--- src/rtl/hm01b0_pkg.sv ---
// ============================================================================
//  Module      : hm01b0_pkg
//  Description : Shared geometry constants, FSM encoding and skid entry type
//                for the hm01b0 stripe buffer readers.
//  Revision    : 1.0  initial release
// ============================================================================
`default_nettype none

package hm01b0_pkg;

    localparam int IMAGE_WIDTH       = 320;
    localparam int STRIPE_ROWS       = 8;
    localparam int NUM_EBRS          = 5;
    localparam int BLOCKS_PER_EBR    = 8;
    localparam int EBR_ROW_STRIDE    = 64;
    localparam int EBR_ADDR_W        = 9;
    localparam int BLOCKS_PER_STRIPE = NUM_EBRS * BLOCKS_PER_EBR;
    localparam int SKID_W            = 20;

    typedef logic [1:0] state_t;
    localparam state_t ST_IDLE   = 2'd0;
    localparam state_t ST_STREAM = 2'd1;
    localparam state_t ST_DRAIN  = 2'd2;

    typedef struct packed {
        logic [7:0] pixel;
        logic [5:0] block_index;
        logic [5:0] pixel_index;
    } skid_entry_t;

endpackage

`default_nettype wire

--- src/rtl/block_reader_skid_fifo.sv ---
// ============================================================================
//  Module      : block_reader_skid_fifo
//  Description : Two-entry FIFO holding returned pixels plus their indices.
//  Revision    : 1.0  initial release
// ============================================================================
`default_nettype none

module block_reader_skid_fifo
    import hm01b0_pkg::*;
(
    input  logic        clk,
    input  logic        rst,
    input  logic        i_push,
    input  logic        i_pop,
    input  skid_entry_t i_push_data,
    output skid_entry_t o_head_data,
    output logic [1:0]  o_occupancy
);

    skid_entry_t r_mem [2];
    logic        r_wr_ptr;
    logic        r_rd_ptr;
    logic [1:0]  r_count;

    always_ff @(posedge clk) begin
        if (i_push) begin
            r_mem[r_wr_ptr] <= i_push_data;
        end
    end

    always_ff @(posedge clk) begin
        if (rst) begin
            r_wr_ptr <= 1'b0;
            r_rd_ptr <= 1'b0;
            r_count  <= 2'd0;
        end else begin
            if (i_push) begin
                r_wr_ptr <= ~r_wr_ptr;
            end
            if (i_pop) begin
                r_rd_ptr <= ~r_rd_ptr;
            end
            case ({i_push, i_pop})
                2'b10:   r_count <= r_count + 2'd1;
                2'b01:   r_count <= r_count - 2'd1;
                default: r_count <= r_count;
            endcase
        end
    end

    assign o_head_data = r_mem[r_rd_ptr];
    assign o_occupancy = r_count;

endmodule

`default_nettype wire

--- src/rtl/hm01b0_block_reader.sv ---
// ============================================================================
//  Module      : hm01b0_block_reader
//  Description : Reads a filled stripe buffer back in 8x8 block order and
//                streams the pixels over a valid/ready interface.
//  Revision    : 1.0  initial release
// ============================================================================
`default_nettype none

module hm01b0_block_reader
    import hm01b0_pkg::*;
(
    input  logic                  clock,
    input  logic                  reset,
    input  logic                  stripe_start,
    input  logic                  stripe_buffer,
    output logic [2:0]            ebr_block_select,
    output logic                  ebr_buffer_select,
    output logic [EBR_ADDR_W-1:0] ebr_raddr,
    output logic                  ebr_rden,
    input  logic [7:0]            ebr_rdata,
    output logic [7:0]            out_pixel,
    output logic                  out_valid,
    input  logic                  out_ready,
    output logic [5:0]            out_block_index,
    output logic [5:0]            out_pixel_index,
    output logic                  out_last_in_block,
    output logic                  out_last_in_stripe,
    output logic                  busy,
    output logic                  overrun
);

    state_t      r_state;
    logic [2:0]  r_ebr;
    logic [2:0]  r_blk;
    logic [2:0]  r_row;
    logic [2:0]  r_col;
    logic        r_buffer;
    logic        r_overrun;
    logic        r_rd_pending;
    logic [5:0]  r_pend_blk;
    logic [5:0]  r_pend_pix;

    logic [1:0]  w_occ;
    logic [1:0]  w_outstanding;
    logic        w_issue;
    logic        w_last_read;
    logic        w_accept;
    logic        w_push;
    logic        w_pop;
    skid_entry_t w_arrive;
    skid_entry_t w_head;
    skid_entry_t w_out;

    // A read may only issue if its data is guaranteed a FIFO slot on return.
    assign w_outstanding = w_occ + {1'b0, r_rd_pending};
    assign w_issue       = (r_state == ST_STREAM) && (w_outstanding < 2'd2);
    assign w_last_read   = (r_ebr == 3'(NUM_EBRS - 1)) && (r_blk == 3'(BLOCKS_PER_EBR - 1))
                         && (r_row == 3'd7) && (r_col == 3'd7);

    assign w_arrive = '{pixel: ebr_rdata, block_index: r_pend_blk, pixel_index: r_pend_pix};
    assign w_out    = (w_occ != 2'd0) ? w_head : w_arrive;

    assign out_valid = (w_occ != 2'd0) || r_rd_pending;
    assign w_accept  = out_valid && out_ready;
    // Returning data bypasses the FIFO only when nothing is queued ahead of it and it is taken now.
    assign w_push    = r_rd_pending && !((w_occ == 2'd0) && w_accept);
    assign w_pop     = w_accept && (w_occ != 2'd0);

    block_reader_skid_fifo u_skid (
        .clk         (clock),
        .rst         (reset),
        .i_push      (w_push),
        .i_pop       (w_pop),
        .i_push_data (w_arrive),
        .o_head_data (w_head),
        .o_occupancy (w_occ)
    );

    always_ff @(posedge clock) begin
        if (reset) begin
            r_state      <= ST_IDLE;
            r_ebr        <= 3'd0;
            r_blk        <= 3'd0;
            r_row        <= 3'd0;
            r_col        <= 3'd0;
            r_buffer     <= 1'b0;
            r_overrun    <= 1'b0;
            r_rd_pending <= 1'b0;
            r_pend_blk   <= 6'd0;
            r_pend_pix   <= 6'd0;
        end else begin
            r_rd_pending <= w_issue;
            if (stripe_start && (r_state != ST_IDLE)) begin
                r_overrun <= 1'b1;
            end
            if (w_issue) begin
                r_pend_blk <= {r_ebr, r_blk};
                r_pend_pix <= {r_row, r_col};
            end
            case (r_state)
                ST_IDLE: begin
                    if (stripe_start) begin
                        r_buffer <= stripe_buffer;
                        r_ebr    <= 3'd0;
                        r_blk    <= 3'd0;
                        r_row    <= 3'd0;
                        r_col    <= 3'd0;
                        r_state  <= ST_STREAM;
                    end
                end
                ST_STREAM: begin
                    if (w_issue) begin
                        if (w_last_read) begin
                            r_state <= ST_DRAIN;
                        end else begin
                            r_col <= r_col + 3'd1;
                            if (r_col == 3'd7) begin
                                r_row <= r_row + 3'd1;
                                if (r_row == 3'd7) begin
                                    r_blk <= r_blk + 3'd1;
                                    if (r_blk == 3'(BLOCKS_PER_EBR - 1)) begin
                                        r_ebr <= r_ebr + 3'd1;
                                    end
                                end
                            end
                        end
                    end
                end
                ST_DRAIN: begin
                    if (w_accept && out_last_in_stripe) begin
                        r_state <= ST_IDLE;
                    end
                end
                default: r_state <= ST_IDLE;
            endcase
        end
    end

    assign ebr_block_select   = r_ebr;
    assign ebr_buffer_select  = r_buffer;
    assign ebr_raddr          = {r_row, r_blk, r_col};
    assign ebr_rden           = w_issue;
    assign busy               = (r_state != ST_IDLE);
    assign overrun            = r_overrun;

    assign out_pixel          = out_valid ? w_out.pixel       : 8'd0;
    assign out_block_index    = out_valid ? w_out.block_index : 6'd0;
    assign out_pixel_index    = out_valid ? w_out.pixel_index : 6'd0;
    assign out_last_in_block  = out_valid && (w_out.pixel_index == 6'd63);
    assign out_last_in_stripe = out_valid && (w_out.pixel_index == 6'd63)
                              && (w_out.block_index == 6'(BLOCKS_PER_STRIPE - 1));

endmodule

`default_nettype wire
--- config.mk ---
export PLATFORM = ihp-sg13g2
export DESIGN_NAME = hm01b0_block_reader
export DESIGN_NICKNAME = d
export VERILOG_FILES = /design/src/rtl/hm01b0_pkg.sv /design/src/rtl/block_reader_skid_fifo.sv /design/src/rtl/hm01b0_block_reader.sv
export SDC_FILE = /design/constraint.sdc
export NUM_CORES = 1
export LEC_CHECK = 0
export BUFFER_PORTS_ARGS = -buffer_cell sg13g2_buf_4
export CAP_MARGIN = 20
export CORE_AREA = 20 20 134 149
export CTS_CLUSTER_SIZE = 8
export DETAILED_ROUTE_END_ITERATION = 8
export DIE_AREA = 0 0 154 169
export PLACE_DENSITY_LB_ADDON = 0.3
export SYNTH_ARGS = -nofsm -noshare
export SYNTH_HDL_FRONTEND = slang
export SYNTH_HIERARCHICAL = 1
export SYNTH_SLANG_ARGS = --single-unit
--- constraint.sdc ---
create_clock -name clock -period 3.26 [get_ports clock]
set_input_delay 0.163 -clock clock [delete_from_list [all_inputs] [get_ports clock]]
set_output_delay 0.163 -clock clock [all_outputs]
set_load 0.005 [all_outputs]
---- After elaboration in Yosys (flattened, before gate mapping) ----
Memory sizes are Yosys's and may differ from the RTL's. A register that Yosys moved wholly into a read port is not among the register bits.
Cells that the tools add are included.
cells by class
  add/subtract/negate cells ............... 7
  multipliers ............................. 0
  divide/modulo/power cells ............... 0
  $lt $le $gt $ge ......................... 1
  equality and inequality tests ........... 18
  shifts and indexed selects .............. 0
  muxes and demuxes ....................... 33
  bitwise operators ....................... 2
  reductions and logical operators ........ 26
operators by type and width
  kind                                                                      number
  3-bit two-way mux                                                         15
  3-bit case mux with 2 select lines                                        4
  20-bit two-way mux                                                        1
  3-bit by 1-bit adder with 3-bit output (second input constant)            4
  3-bit equality test (second input constant)                               4
  6-bit equality test (second input constant)                               2
  1-bit logical AND                                                         12
  6-bit two-way mux                                                         2
  2-bit inequality test (second input constant)                             5
  2-bit two-way mux                                                         4
  8-bit two-way mux                                                         1
  4-bit AND reduction                                                       2
  2-bit nonzero test                                                        4
  7-bit AND reduction                                                       1
  2-bit by 1-bit inequality test with 1-bit output (second input constant)  3
  2-bit case mux with 3 select lines                                        1
  6-bit AND reduction                                                       1
  5-bit AND reduction                                                       1
  2-bit by 1-bit equality test with 1-bit output (second input constant)    2
  2-bit equality test (second input constant)                               2
  2-bit zero test                                                           2
  1-bit two-way mux                                                         4
  2-bit case mux with 2 select lines                                        1
  2-bit by 1-bit adder with 2-bit output                                    1
  other kinds (7)                                                           8
word-level totals
  register bits after elaboration ......... 33
  bits in latches ......................... 0
  bits in writable memories ............... 40
  bits in read-only memories .............. 0
  bits of input ports ..................... 13
  output and inout bits ................... 39
  logic and storage cells ................. 101
  memories ................................ 1
memory list
  memory        words  width  rd ports  clocked after memory_dff  write ports  line                          text
  u_skid.r_mem  2      20     1         1                         1            block_reader_skid_fifo.sv:20  skid_entry_t r_mem [2];

---- Depth between registers and ports, before layout ----
Gate-level depths: netlist (run 1).
  depth in word-level cells ............... 8
  depth in mapped cells ................... 8
  mapped depth without buffers ............ 7

---- Hierarchy ----
Netlist (run 1), hierarchy kept.
modules (own cells, without submodules)
  module                  instances  cells an instance  area each (µm²)  seq. area each (µm²)
  block_reader_skid_fifo  1          129                3596.1           2204.5
  hm01b0_block_reader     1          257                3414.5           1420.7

---- Worst setup path after synthesis (run 1) ----
No wires, ideal clock.
  path kind ............................... register to register
  start point ............................. register u_skid.r_count[0], in the netlist u_skid/o_occupancy[0]
  end point ............................... register u_skid.r_count[1], in the netlist u_skid/o_occupancy[1]
  setup time .............................. 0.122 ns
  arrival time ............................ 1.266 ns
  required time ........................... 3.138 ns
  slack ................................... 1.873 ns
  stages on the path, launching flop included .. 8
  buffers on the path ..................... 2
  period minus slack after synthesis ...... 1.387 ns
  cell sequence ........................... dfrbpq_1 nor2_1 buf_1 buf_1 a21oi_1 nor2b_1 a22oi_1 mux2_1
on the way
  cells in the longest elaborated chain, start to end .. 8
  elaborated cells on any way between the ends .. 14
  those cells by class .................... add/sub: 2; eq/ne: 2; mux: 1; reduce/logical: 9
ends and longest elaborated chain
  element                                                                                line                          text
  from (decl)                                                                            block_reader_skid_fifo.sv:23  logic [1:0] r_count;
  from (signal assigned)                                                                 block_reader_skid_fifo.sv:44  2'b10: r_count <= r_count + 2'd1;
  from (signal assigned)                                                                 block_reader_skid_fifo.sv:45  2'b01: r_count <= r_count - 2'd1;
  from (signal assigned)                                                                 block_reader_skid_fifo.sv:46  default: r_count <= r_count;
  2-bit nonzero test                                                                     hm01b0_block_reader.sv:63     assign out_valid = (w_occ != 2'd0) || r_rd_pending;
  1-bit logical OR                                                                       hm01b0_block_reader.sv:63
  1-bit logical AND                                                                      hm01b0_block_reader.sv:64     assign w_accept = out_valid && out_ready;
  1-bit logical AND *                                                                    hm01b0_block_reader.sv:66     assign w_push = r_rd_pending && !((w_occ == 2'd0) && w_accept);
  1-bit zero test *                                                                      hm01b0_block_reader.sv:66
  1-bit logical AND *                                                                    hm01b0_block_reader.sv:66
  net w_push                                                                             hm01b0_block_reader.sv:48     logic w_push;
  2-bit by 1-bit equality test with 1-bit output or 2-bit equality test (tied branches)  block_reader_skid_fifo.sv:43  case ({i_push, i_pop})
  2-bit case mux with 2 select lines or 2-bit nonzero test (tied branches)               -
Mark *: on every way through the listed nets, which the timed path passes. The rest lies on a longest branch.
A chain may end at the register's enable or synchronous reset.

==> out/results.tsv, run 1 <==
stage	metric	value	unit
global_routing	Global Route Metal3 Usage	10.1	%
yosys	cells after synthesis	386	
global_routing	wire length of the first global-routing pass	20000	µm
yosys	Synth Warn #	4	
critical_path	worst reg2reg setup slack	1.65	ns
clock_tree	CTS buffer count	17	
critical_path	classification of the worst setup path	reg -> out	
final_layout	Design Area, Final	8740	µm²
detailed_routing	DR WL Metal4	528	µm
sta	peak clock frequency supported by timing	528	MHz
die	number of cell rows	33	
outcome	violations in the final reports	max-fanout violations	
global_routing	GR Overflow Total	0	
critical_path	data required time of the worst path	3.10	ns
detailed_routing	number of vias per cell	5.68	
die	placeable core area	14200	µm²
clock_tree	CTS tree	built	
yosys	cell with the most instances after synthesis	dfrbpq_1	
sta	setup repair after global routing missed its margin	no	
global_routing	global-route usage over all layers	6.80	%
detailed_routing	DRT Metal2 WL	6730	µm
final_layout	final core utilization	61.6	%
job	max cap viols	0	
critical_path	depth of the worst register-to-register path	7	
sta	Pins Over Slew Limit	0	
min_path	min-delay worst type	in -> reg	
min_path	Worst Hold End	u_skid/r_mem[1][14]$_DFFE_PP_	
yosys	Post-Syn Area per Cell	18.2	µm²
yosys	biggest area contributors in the synthesized netlist	dfrbpq_1, mux2_1, nand2_1	
yosys	sequential element share of the synthesized area	51.7	%
yosys	Primary FF master, synth	dfrbpq_1	
global_routing	initial antenna violation count	0	
final_layout	antenna cell count	0	
die	vertical extent of the die	169	µm
yosys	count of distinct cell types in the synthesized netlist	32	
die	die outline area	26000	µm²
clock_tree	clk sinks	74	
detailed_routing	1st-pass router iterations	4	
die	starting utilization of the core area	49.4	%
pwr	P_sw	0.526	mW
pwr	combinational share of power	19.4	%
clock_tree	clock latency at the later pin of the worst-skew pair	0.33	ns
clock_tree	post-cts gate resize count	0	
detailed_routing	wire length on Metal3	5150	µm
pwr	areal power density over the cells	292	nW/µm²
critical_path	element type at the critical path start	flip-flop	
die	Die Wd	154	µm
sta	Clock Skew	0.00498	ns
clock_tree	clock edge transition at the registers on the reported setup and hold paths	0.03	ns
yosys	area fraction of the dominant cell type after synthesis	51.7	%
detailed_routing	Vias	3079	
sta	Hold Vio Cnt, Final	0	
detailed_routing	DRC Markers	0	
yosys	Synth Register Bits	74	
yosys	most common library cells after synthesis	dfrbpq_1, mux2_1, nand2_1, nand3_1, o21ai_1	
pwr	share of power burned in the clock network	23.9	%
sta	Worst Hold Margin	0.0327	ns
sta	slew at the pin with the worst max-slew slack	0.358	ns
yosys	Mapped Area	7010	µm²
detailed_routing	Final ANT Viol Nets	0	
min_path	worst hold path stage count	2	
min_path	critical hold path startpoint	ebr_rdata[2]	
sta	Period minus WS final	1.89	ns
placed_design	quantity of I/O buffers inserted on ports	51	
die	tapcells inserted	0	
sta	setup TNS after final layout	0	ns
final_layout	share of post-route cells with drive strength above 1	14.2	%
placed_design	global placer's final weighted congestion	0.502	
yosys	library cell occupying the most area in the post-synthesis netlist	dfrbpq_1	
final_layout	Area Overhead vs Synth	24.6	%
critical_path	signal arrival time at the worst endpoint	1.73	ns
sta	max-fanout violation count	1	
critical_path	Max FO, Critical Path	8	
detailed_routing	drt total wl	12400	µm
global_routing	layer with the highest usage	Metal2	
pwr	post-layout power	2.55	mW
sta	Final period util	58.1	%
pwr	internal power consumption	2.03	mW
pwr	share of total power consumed by net switching	20.6	%
pwr	Leak	392	nW
outcome	status	complete, but fails checks	
pwr	sequential power share	56.7	%
critical_path	destination of the worst register-to-register timing path	u_skid/r_mem[0][11]$_DFFE_PP_	
global_routing	Metal2 track demand over resource in global routing	18.1	%
clock_tree	root buffer cell	buf_4	
clock_tree	buffer levels on the longest clock path	2	
global_routing	vias in the first global route	3196	
detailed_routing	average routed wire per standard cell	22.9	µm
placed_design	placed inst area	8250	µm²
critical_path	Worst R2R Start	u_skid/o_occupancy[0]$_SDFFE_PP0P_	
placed_design	Final HPWL DP	9740	µm
sta	final setup violation count	0	
global_routing	Metal4 layer usage reported by global route	0.0531	%
final_layout	net total in the final layout	551	
global_routing	pin count of the biggest net entering global routing	17	
pwr	maximum vdd drop	2.63	mV
critical_path	nature of the critical path endpoint	output port	
detailed_routing	DRC marker count from the first detailed-route iteration	202	
sta	Max-slew headroom	85.7	%
die	count of pins on the block boundary	52	
final_layout	number of fill cells	723	
clock_tree	# H-tree levels	4	
metrics by stage:
stage               instances  setup slack [ns]
finish                    542              1.37
global route              542              1.18
CTS                       540              1.33
detailed placement        515              1.66
global placement          515              1.73
floorplan                 458              1.87
cell type report:
class | instances | area [µm²] | area share [%]
Sequential cell | 74 | 3630 | 41.5
Multi-Input combinational cell | 262 | 3000 | 34.3
Clock inverter | 6 | 32.7 | 0.374
Inverter | 30 | 174 | 1.99
Tie cell | 74 | 537 | 6.15
Timing Repair Buffer | 79 | 980 | 11.2
Clock buffer | 17 | 392 | 4.49
layer usage:
metal	vias up	part of all wire (%)
Metal1	1636	-
Metal2	1345	54
Metal3	98	42
Metal4	0	4.3
Metal5	-	0
registers in the layout (all words and copies together), names as in the netlist, named ones only:
name,flops
ebr_block_select,3
ebr_buffer_select,1
overrun,1
r_blk,3
r_col,3
r_pend_blk,6
r_pend_pix,6
r_rd_pending,1
r_row,3
r_state,2
u_skid/o_occupancy,2
u_skid/r_mem,40
u_skid/r_rd_ptr,1
u_skid/r_wr_ptr,1
cell families after synthesis:
kind of cell	synth area share, %
buf+inv	5.36
compound gates	7.81
xor+xnor	1.04
other cells	0.207
mux	16.3
simple gates	17.6
flops	51.7
power by group through the flow:
stage	Clock, mW	Combinational, mW	Sequential (mW)
global route	0.664	0.547	1.46
CTS	0.627	0.498	1.45
floorplan	0	0.344	1.44
finish	0.610	0.497	1.45
global placement	0	0.484	1.46
detailed placement	0	0.492	1.46
how the worst max path moves through the flow:
stage | start | endpoint | slack (ns) | cells after the start
floorplan | u_skid/o_occupancy[0]$_SDFFE_PP0P_ | u_skid/o_occupancy[1]$_SDFFE_PP0P_ | 1.87 | 7
global placement | flip-flop | out_last_in_stripe | 1.73 | 7
detailed placement | u_skid/o_occupancy[0]$_SDFFE_PP0P_ | u_skid/r_mem[1][6]$_DFFE_PP_ | 1.66 | 5
CTS | flip-flop | out_last_in_stripe | 1.33 | 7
global route | flip-flop | out_last_in_stripe | 1.18 | 7
finish | flip-flop | out_last_in_stripe | 1.37 | 7
layout by cell type (no fill, tap or decap), types with 5 or more instances in the layout:
| cell type | instances |
|---|---|
| nor2_1 | 16 |
| nor3_1 | 5 |
| buf_4 | 52 |
| inv_1 | 34 |
| buf_1 | 24 |
| a22oi_1 | 6 |
| nand2_1 | 40 |
| a21oi_1 | 21 |
| nand4_1 | 11 |
| buf_8 | 16 |
| tiehi | 74 |
| dfrbpq_1 | 74 |
| o21ai_1 | 29 |
| mux2_1 | 63 |
| nand3_1 | 32 |
| or2_1 | 5 |
critical path: stages, from the launching register on:
cell      delay, ns
dfrbpq_1       0.22
buf_1          0.24
buf_1          0.22
mux2_1         0.21
nor3_1         0.13
nand3b_1       0.14
a21oi_1        0.12
buf_4          0.12
timing repair:
item                                   CTS  global route
hold buffers                             2             2
setup buffers                            0             0
endpoints found under the hold margin    3             3
Note: power is estimated with default switching activity, not from simulation.
==> run 2, diff against run 1 <==
==> constraint.sdc (replaced) <==
create_clock -name clock -period 1.75 [get_ports clock]
set_input_delay 0.0875 -clock clock [delete_from_list [all_inputs] [get_ports clock]]
set_output_delay 0.0875 -clock clock [all_outputs]
set_load 0.005 [all_outputs]
==> run 2 against run 1 <==
  * The flow still finishes with violations (max-fanout violations)
  * Routed wire length rose by 2.5%
  * Critical path type unchanged
  * Core utilization rose by 1.0 points
  * Clock power rose by 89%
  * Global-route usage rose by 0.15 points
  * Sequential share of layout area fell by 0.64 points
==> out/results.tsv, run 2 (synthesis gave the netlist of run 1 again) <==
stage	metric	value	unit
placed_design	Placed Cells incl. Taps	516	
global_routing	Global Route Metal3 Usage	9.75	%
critical_path	crit path cell chain	buf_4 > mux2_1 > nand4_1 > nor3_1 > nand3b_1 > a21oi_1 > buf_4	
clock_tree	clk sinks	74	
detailed_routing	Vias	3170	
sta	peak clock frequency supported by timing	630	MHz
critical_path	cell type with the highest occurrence count on the critical path	buf_4	
global_routing	wire length of the first global-routing pass	20400	µm
placed_design	global placer's final weighted congestion	0.510	
die	vertical extent of the die	169	µm
die	die outline area	26000	µm²
critical_path	CP max stage delay	0.26	ns
final_layout	final core utilization	62.6	%
detailed_routing	number of vias per cell	5.76	
sta	Clock Skew	0.00623	ns
critical_path	worst reg2reg setup slack	0.38	ns
clock_tree	# H-tree levels	4	
final_layout	top library cells by usage in the layout, fill and taps aside	tiehi, dfrbpq_1, mux2_1, buf_4, nand2_1	
detailed_routing	average routed wire per standard cell	23.1	µm
sta	Max-slew headroom	86.0	%
sta	setup TNS after final layout	0	ns
critical_path	classification of the worst setup path	reg -> out	
final_layout	Most flops, register	u_skid/r_mem	
detailed_routing	drt total wl	12700	µm
detailed_routing	Final ANT Viol Nets	0	
global_routing	initial antenna violation count	0	
global_routing	GR Overflow Total	0	
die	placeable core area	14200	µm²
final_layout	Design Area, Final	8880	µm²
final_layout	leading registers by flop count	u_skid/r_mem (40), r_pend_blk (6), r_pend_pix (6)	
final_layout	share of post-route cells with drive strength above 1	15.5	%
die	number of cell rows	33	
sta	Final period util	90.7	%
min_path	min-delay worst type	in -> reg	
critical_path	Max FO, Critical Path	8	
die	starting utilization of the core area	49.4	%
clock_tree	buffer levels on the longest clock path	2	
global_routing	Metal2 track demand over resource in global routing	19.2	%
job	max cap viols	0	
placed_design	quantity of I/O buffers inserted on ports	51	
sta	Hold Vio Cnt, Final	0	
clock_tree	clock edge transition at the registers on the reported setup and hold paths	0.03	ns
sta	Pins Over Slew Limit	0	
final_layout	number of fill cells	732	
sta	Worst Hold Margin	0.0823	ns
sta	final setup violation count	0	
critical_path	nature of the critical path endpoint	output port	
final_layout	Area Overhead vs Synth	26.6	%
clock_tree	number of buffers inserted by post-CTS setup repair	0	
die	count of pins on the block boundary	52	
detailed_routing	DR WL Metal4	482	µm
pwr	Leak	382	nW
detailed_routing	1st-pass router iterations	4	
global_routing	global-route usage over all layers	6.95	%
pwr	areal power density over the cells	541	nW/µm²
final_layout	non-filler cells in the finished layout	550	
global_routing	pin count of the biggest net entering global routing	17	
final_layout	flip-flop count of the largest register after layout	40	
global_routing	vias in the first global route	3193	
detailed_routing	DRC Markers	0	
final_layout	area occupied by multi-input gates	3000	µm²
clock_tree	CTS buffer count	17	
clock_tree	CTS tree	built	
global_routing	Metal4 layer usage reported by global route	0	%
final_layout	Sequential cell area	3630	µm²
outcome	violations in the final reports	max-fanout violations	
global_routing	layer with the highest usage	Metal2	
detailed_routing	DRT Metal2 WL	7010	µm
sta	setup repair after global routing missed its margin	no	
clock_tree	clock latency at the later pin of the worst-skew pair	0.34	ns
sta	slew at the pin with the worst max-slew slack	0.350	ns
placed_design	placed inst area	8260	µm²
detailed_routing	wire length on Metal3	5220	µm
die	Die Wd	154	µm
critical_path	element type at the critical path start	flip-flop	
die	tapcells inserted	0	
placed_design	Final HPWL DP	9920	µm
clock_tree	root buffer cell	buf_4	
critical_path	critical path's slowest cell	dfrbpq_2	
sta	max-fanout violation count	1	
pwr	maximum vdd drop	7.12	mV
detailed_routing	DRC marker count from the first detailed-route iteration	198	
final_layout	net total in the final layout	559	
outcome	status	complete, but fails checks	
critical_path	signal arrival time at the worst endpoint	1.50	ns
sta	Period minus WS final	1.59	ns
critical_path	data required time of the worst path	1.66	ns
final_layout	antenna cell count	0	
final_layout	commonest non-fill, non-tap cell in the layout	tiehi	
run 2: cell count changes in the layout (fill, tap and decap cells not counted):
cell	before	now
buf_1	24	18
dlygate4sd3_1	4	11
buf_4	52	53
dfrbpq_1	74	73
dfrbpq_2	0	1
buf_2	0	6
run 2: cell type report:
class                           count  share of cell area, %
Sequential cell                    74                   40.9
Clock inverter                      6                  0.368
Multi-Input combinational cell    262                   33.7
Timing Repair Buffer               87                   12.6
Clock buffer                       17                   4.41
Inverter                           30                   1.96
Tie cell                           74                   6.05
run 2: worst max-delay path, delay by kind of cell, from the launching register on:
family                 cells  cell delay, ns
DFF                        1            0.26
buffers and inverters      2            0.29
and+or+nand+nor            3            0.35
muxes                      1            0.12
AOI/OAI and AO/OA          1            0.15
run 2: routing by layer:
metal	share of wire, %	up-vias
Metal1	-	1654
Metal3	41	90
Metal5	0	-
Metal4	3.8	0
Metal2	55	1426
run 2: what timing repair did:
item,CTS,global route
endpoints found under the setup margin,2,7
resized for setup,1,5
endpoints found under the hold margin,19,0
hold buffers,11,0
pin swaps,0,0
run 2: path summary, 6_finish.rpt:
| path | from | to | cells past startpoint |
|---|---|---|---|
| worst max-delay path | flip-flop | out_last_in_stripe | 7 |
| worst min-delay path | out_ready | r_state[1]$_SDFFE_PP0P_ | 4 |
| worst max register to register | u_skid/o_occupancy[0]$_SDFFE_PP0P_ | u_skid/r_mem[0][8]$_DFFE_PP_ | 6 |
| worst min register to register | overrun$_SDFFE_PP0P_ | overrun$_SDFFE_PP0P_ | 2 |
run 2: power by group:
group / internal [mW] / switching, mW
clock: 0.699 / 0.446
combinational: 0.510 / 0.446
sequential: 2.60 / 0.103
total: 3.81 / 0.995
run 2: stage by stage:
step	power, mW	setup slack, ns
CTS	4.82	0.0281
finish	4.81	0.162
global route	5.01	0.0217
detailed placement	3.65	0.353
floorplan	3.32	0.363
global placement	3.62	0.422
==> run 3, diff against run 2 <==
--- a/config.mk
+++ b/config.mk
@@ -11,7 +11,7 @@
 export CTS_CLUSTER_SIZE = 8
 export DETAILED_ROUTE_END_ITERATION = 8
 export DIE_AREA = 0 0 154 169
-export PLACE_DENSITY_LB_ADDON = 0.3
+export PLACE_DENSITY = 0.75
 export SYNTH_ARGS = -nofsm -noshare
 export SYNTH_HDL_FRONTEND = slang
 export SYNTH_HIERARCHICAL = 1
==> run 3 against run 2 <==
  * The flow still finishes with violations (max-fanout violations)
  * Sequential share of layout area shrank 0.092 points
  * Global-route usage grew 0.084 points
  * Core utilization grew 0.14 points
==> out/results.tsv, run 3 (synthesis gave the netlist of run 1 again) <==
stage	metric	value	unit
critical_path	Max FO, Critical Path	8	
critical_path	signal arrival time at the worst endpoint	1.52	ns
sta	Hold Vio Cnt, Final	0	
detailed_routing	DRT Metal2 WL	7380	µm
global_routing	initial antenna violation count	0	
detailed_routing	average routed wire per standard cell	23.8	µm
die	die outline area	26000	µm²
global_routing	vias in the first global route	3222	
critical_path	Worst R2R Start	r_blk[0]$_SDFFE_PP0P_	
sta	Worst Hold Margin	0.0713	ns
sta	Period minus WS final	1.61	ns
pwr	maximum vdd drop	5.81	mV
pwr	Leak	390	nW
final_layout	net total in the final layout	560	
final_layout	Area Overhead vs Synth	26.9	%
critical_path	data required time of the worst path	1.66	ns
detailed_routing	DR WL Metal4	400	µm
die	number of cell rows	33	
die	count of pins on the block boundary	52	
die	starting utilization of the core area	49.4	%
detailed_routing	Vias	3196	
critical_path	critical path's slowest cell	dfrbpq_1	
sta	setup repair after global routing missed its margin	no	
clock_tree	# H-tree levels	4	
die	placeable core area	14200	µm²
final_layout	commonest non-fill, non-tap cell in the layout	tiehi	
global_routing	wire length of the first global-routing pass	20800	µm
detailed_routing	Final ANT Viol Nets	0	
placed_design	global placer's final weighted congestion	0.510	
final_layout	antenna cell count	0	
final_layout	leading registers by flop count	u_skid/r_mem (40), r_pend_blk (6), r_pend_pix (6)	
critical_path	crit path launch	r_rd_pending$_SDFF_PP0_	
detailed_routing	wire length on Metal3	5320	µm
sta	setup TNS after final layout	0	ns
sta	peak clock frequency supported by timing	622	MHz
sta	final setup violation count	0	
clock_tree	number of buffers inserted by post-CTS setup repair	0	
critical_path	nature of the critical path endpoint	output port	
sta	Final period util	91.9	%
pwr	areal power density over the cells	542	nW/µm²
job	max cap viols	0	
clock_tree	root buffer cell	buf_4	
min_path	worst hold path stage count	4	
critical_path	element type at the critical path start	flip-flop	
final_layout	Most flops, register	u_skid/r_mem	
placed_design	Final HPWL DP	9980	µm
min_path	min-delay worst type	in -> reg	
detailed_routing	drt total wl	13100	µm
global_routing	pin count of the biggest net entering global routing	17	
detailed_routing	DRC Markers	0	
min_path	critical hold path startpoint	out_ready	
global_routing	GR Overflow Total	0	
global_routing	global-route usage over all layers	7.03	%
sta	Clock Skew	0.00556	ns
outcome	violations in the final reports	max-fanout violations	
critical_path	CP max stage delay	0.27	ns
final_layout	share of post-route cells with drive strength above 1	14.7	%
outcome	status	complete, but fails checks	
detailed_routing	DRC marker count from the first detailed-route iteration	265	
final_layout	number of fill cells	708	
die	Die Wd	154	µm
clock_tree	clock edge transition at the registers on the reported setup and hold paths	0.03	ns
die	tapcells inserted	0	
pwr	post-layout power	4.82	mW
die	vertical extent of the die	169	µm
critical_path	depth of the worst register-to-register path	6	
clock_tree	clock latency at the later pin of the worst-skew pair	0.34	ns
clock_tree	clk sinks	74	
sta	slew at the pin with the worst max-slew slack	0.379	ns
critical_path	classification of the worst setup path	reg -> out	
final_layout	top library cells by usage in the layout, fill and taps aside	tiehi, dfrbpq_1, mux2_1, buf_4, nand2_1	
final_layout	flip-flop count of the largest register after layout	40	
sta	max-fanout violation count	1	
sta	Max-slew headroom	84.9	%
clock_tree	CTS buffer count	17	
critical_path	crit path cell chain	nand2_1 > xor2_1 > nand2_2 > inv_4 > buf_1 > buf_4	
clock_tree	CTS tree	built	
sta	Pins Over Slew Limit	0	
detailed_routing	number of vias per cell	5.80	
placed_design	quantity of I/O buffers inserted on ports	51	
detailed_routing	1st-pass router iterations	6	
clock_tree	buffer levels on the longest clock path	2	
## run 3: cell count changes in the layout (fill, tap and decap cells not counted), sizes merged
cell,before,now
dlygate4sd3,11,13
buf,93,92
## run 3: layout make-up
type	count	area [µm²]	area share [%]
Timing Repair Buffer	88	1140	12.8
Multi-Input combinational cell	262	3000	33.7
Clock inverter	6	32.7	0.367
Clock buffer	17	392	4.40
Inverter	30	174	1.96
Tie cell	74	537	6.04
Sequential cell	74	3630	40.8
## run 3: power by group
group	internal (mW)	switching (mW)
sequential	2.60	0.105
clock	0.699	0.456
combinational	0.503	0.455
total	3.80	1.02
## run 3: per-stage QoR
stage | setup WS, ns | instances | area [µm²] | utilization, %
2_1_floorplan | 0.363 | 458 | 7530 | -
3_3_place_gp | 0.323 | 515 | 8250 | 58.1
3_5_place_dp | 0.288 | 515 | 8250 | 58.1
4_1_cts | 0.00264 | 551 | 8890 | 62.6
5_1_grt | 0.00591 | 551 | 8900 | 62.7
6_report | 0.142 | 551 | 8900 | 62.7
## run 3: per-layer routing
layer	vias up	track usage, %	part of all wire, %
Metal2	1447	18.9	56
Metal5	-	0	0
Metal3	86	10.0	41
Metal1	1663	-	-
Metal4	0	0.371	3.1
## run 3: timing repair
action	in CTS	in global routing
gates resized for setup	1	4
setup endpoints to repair	1	3
hold endpoints to repair	20	0
hold buffers	13	0
gates cloned	0	0
## run 3: critical path: cells and delay by family (launching register included)
family,cells,cell delay (ns)
simple gates,2,0.30
xor+xnor,1,0.24
buf+inv,3,0.38
flops,1,0.27
## run 3: worst paths after layout
path	to	slack, ns
setup reg to reg	r_state[0]$_SDFFE_PP0P_	0.32
hold reg to reg	overrun$_SDFFE_PP0P_	0.29
hold / removal	r_state[1]$_SDFFE_PP0P_	0.07
setup / recovery	ebr_rden	0.14
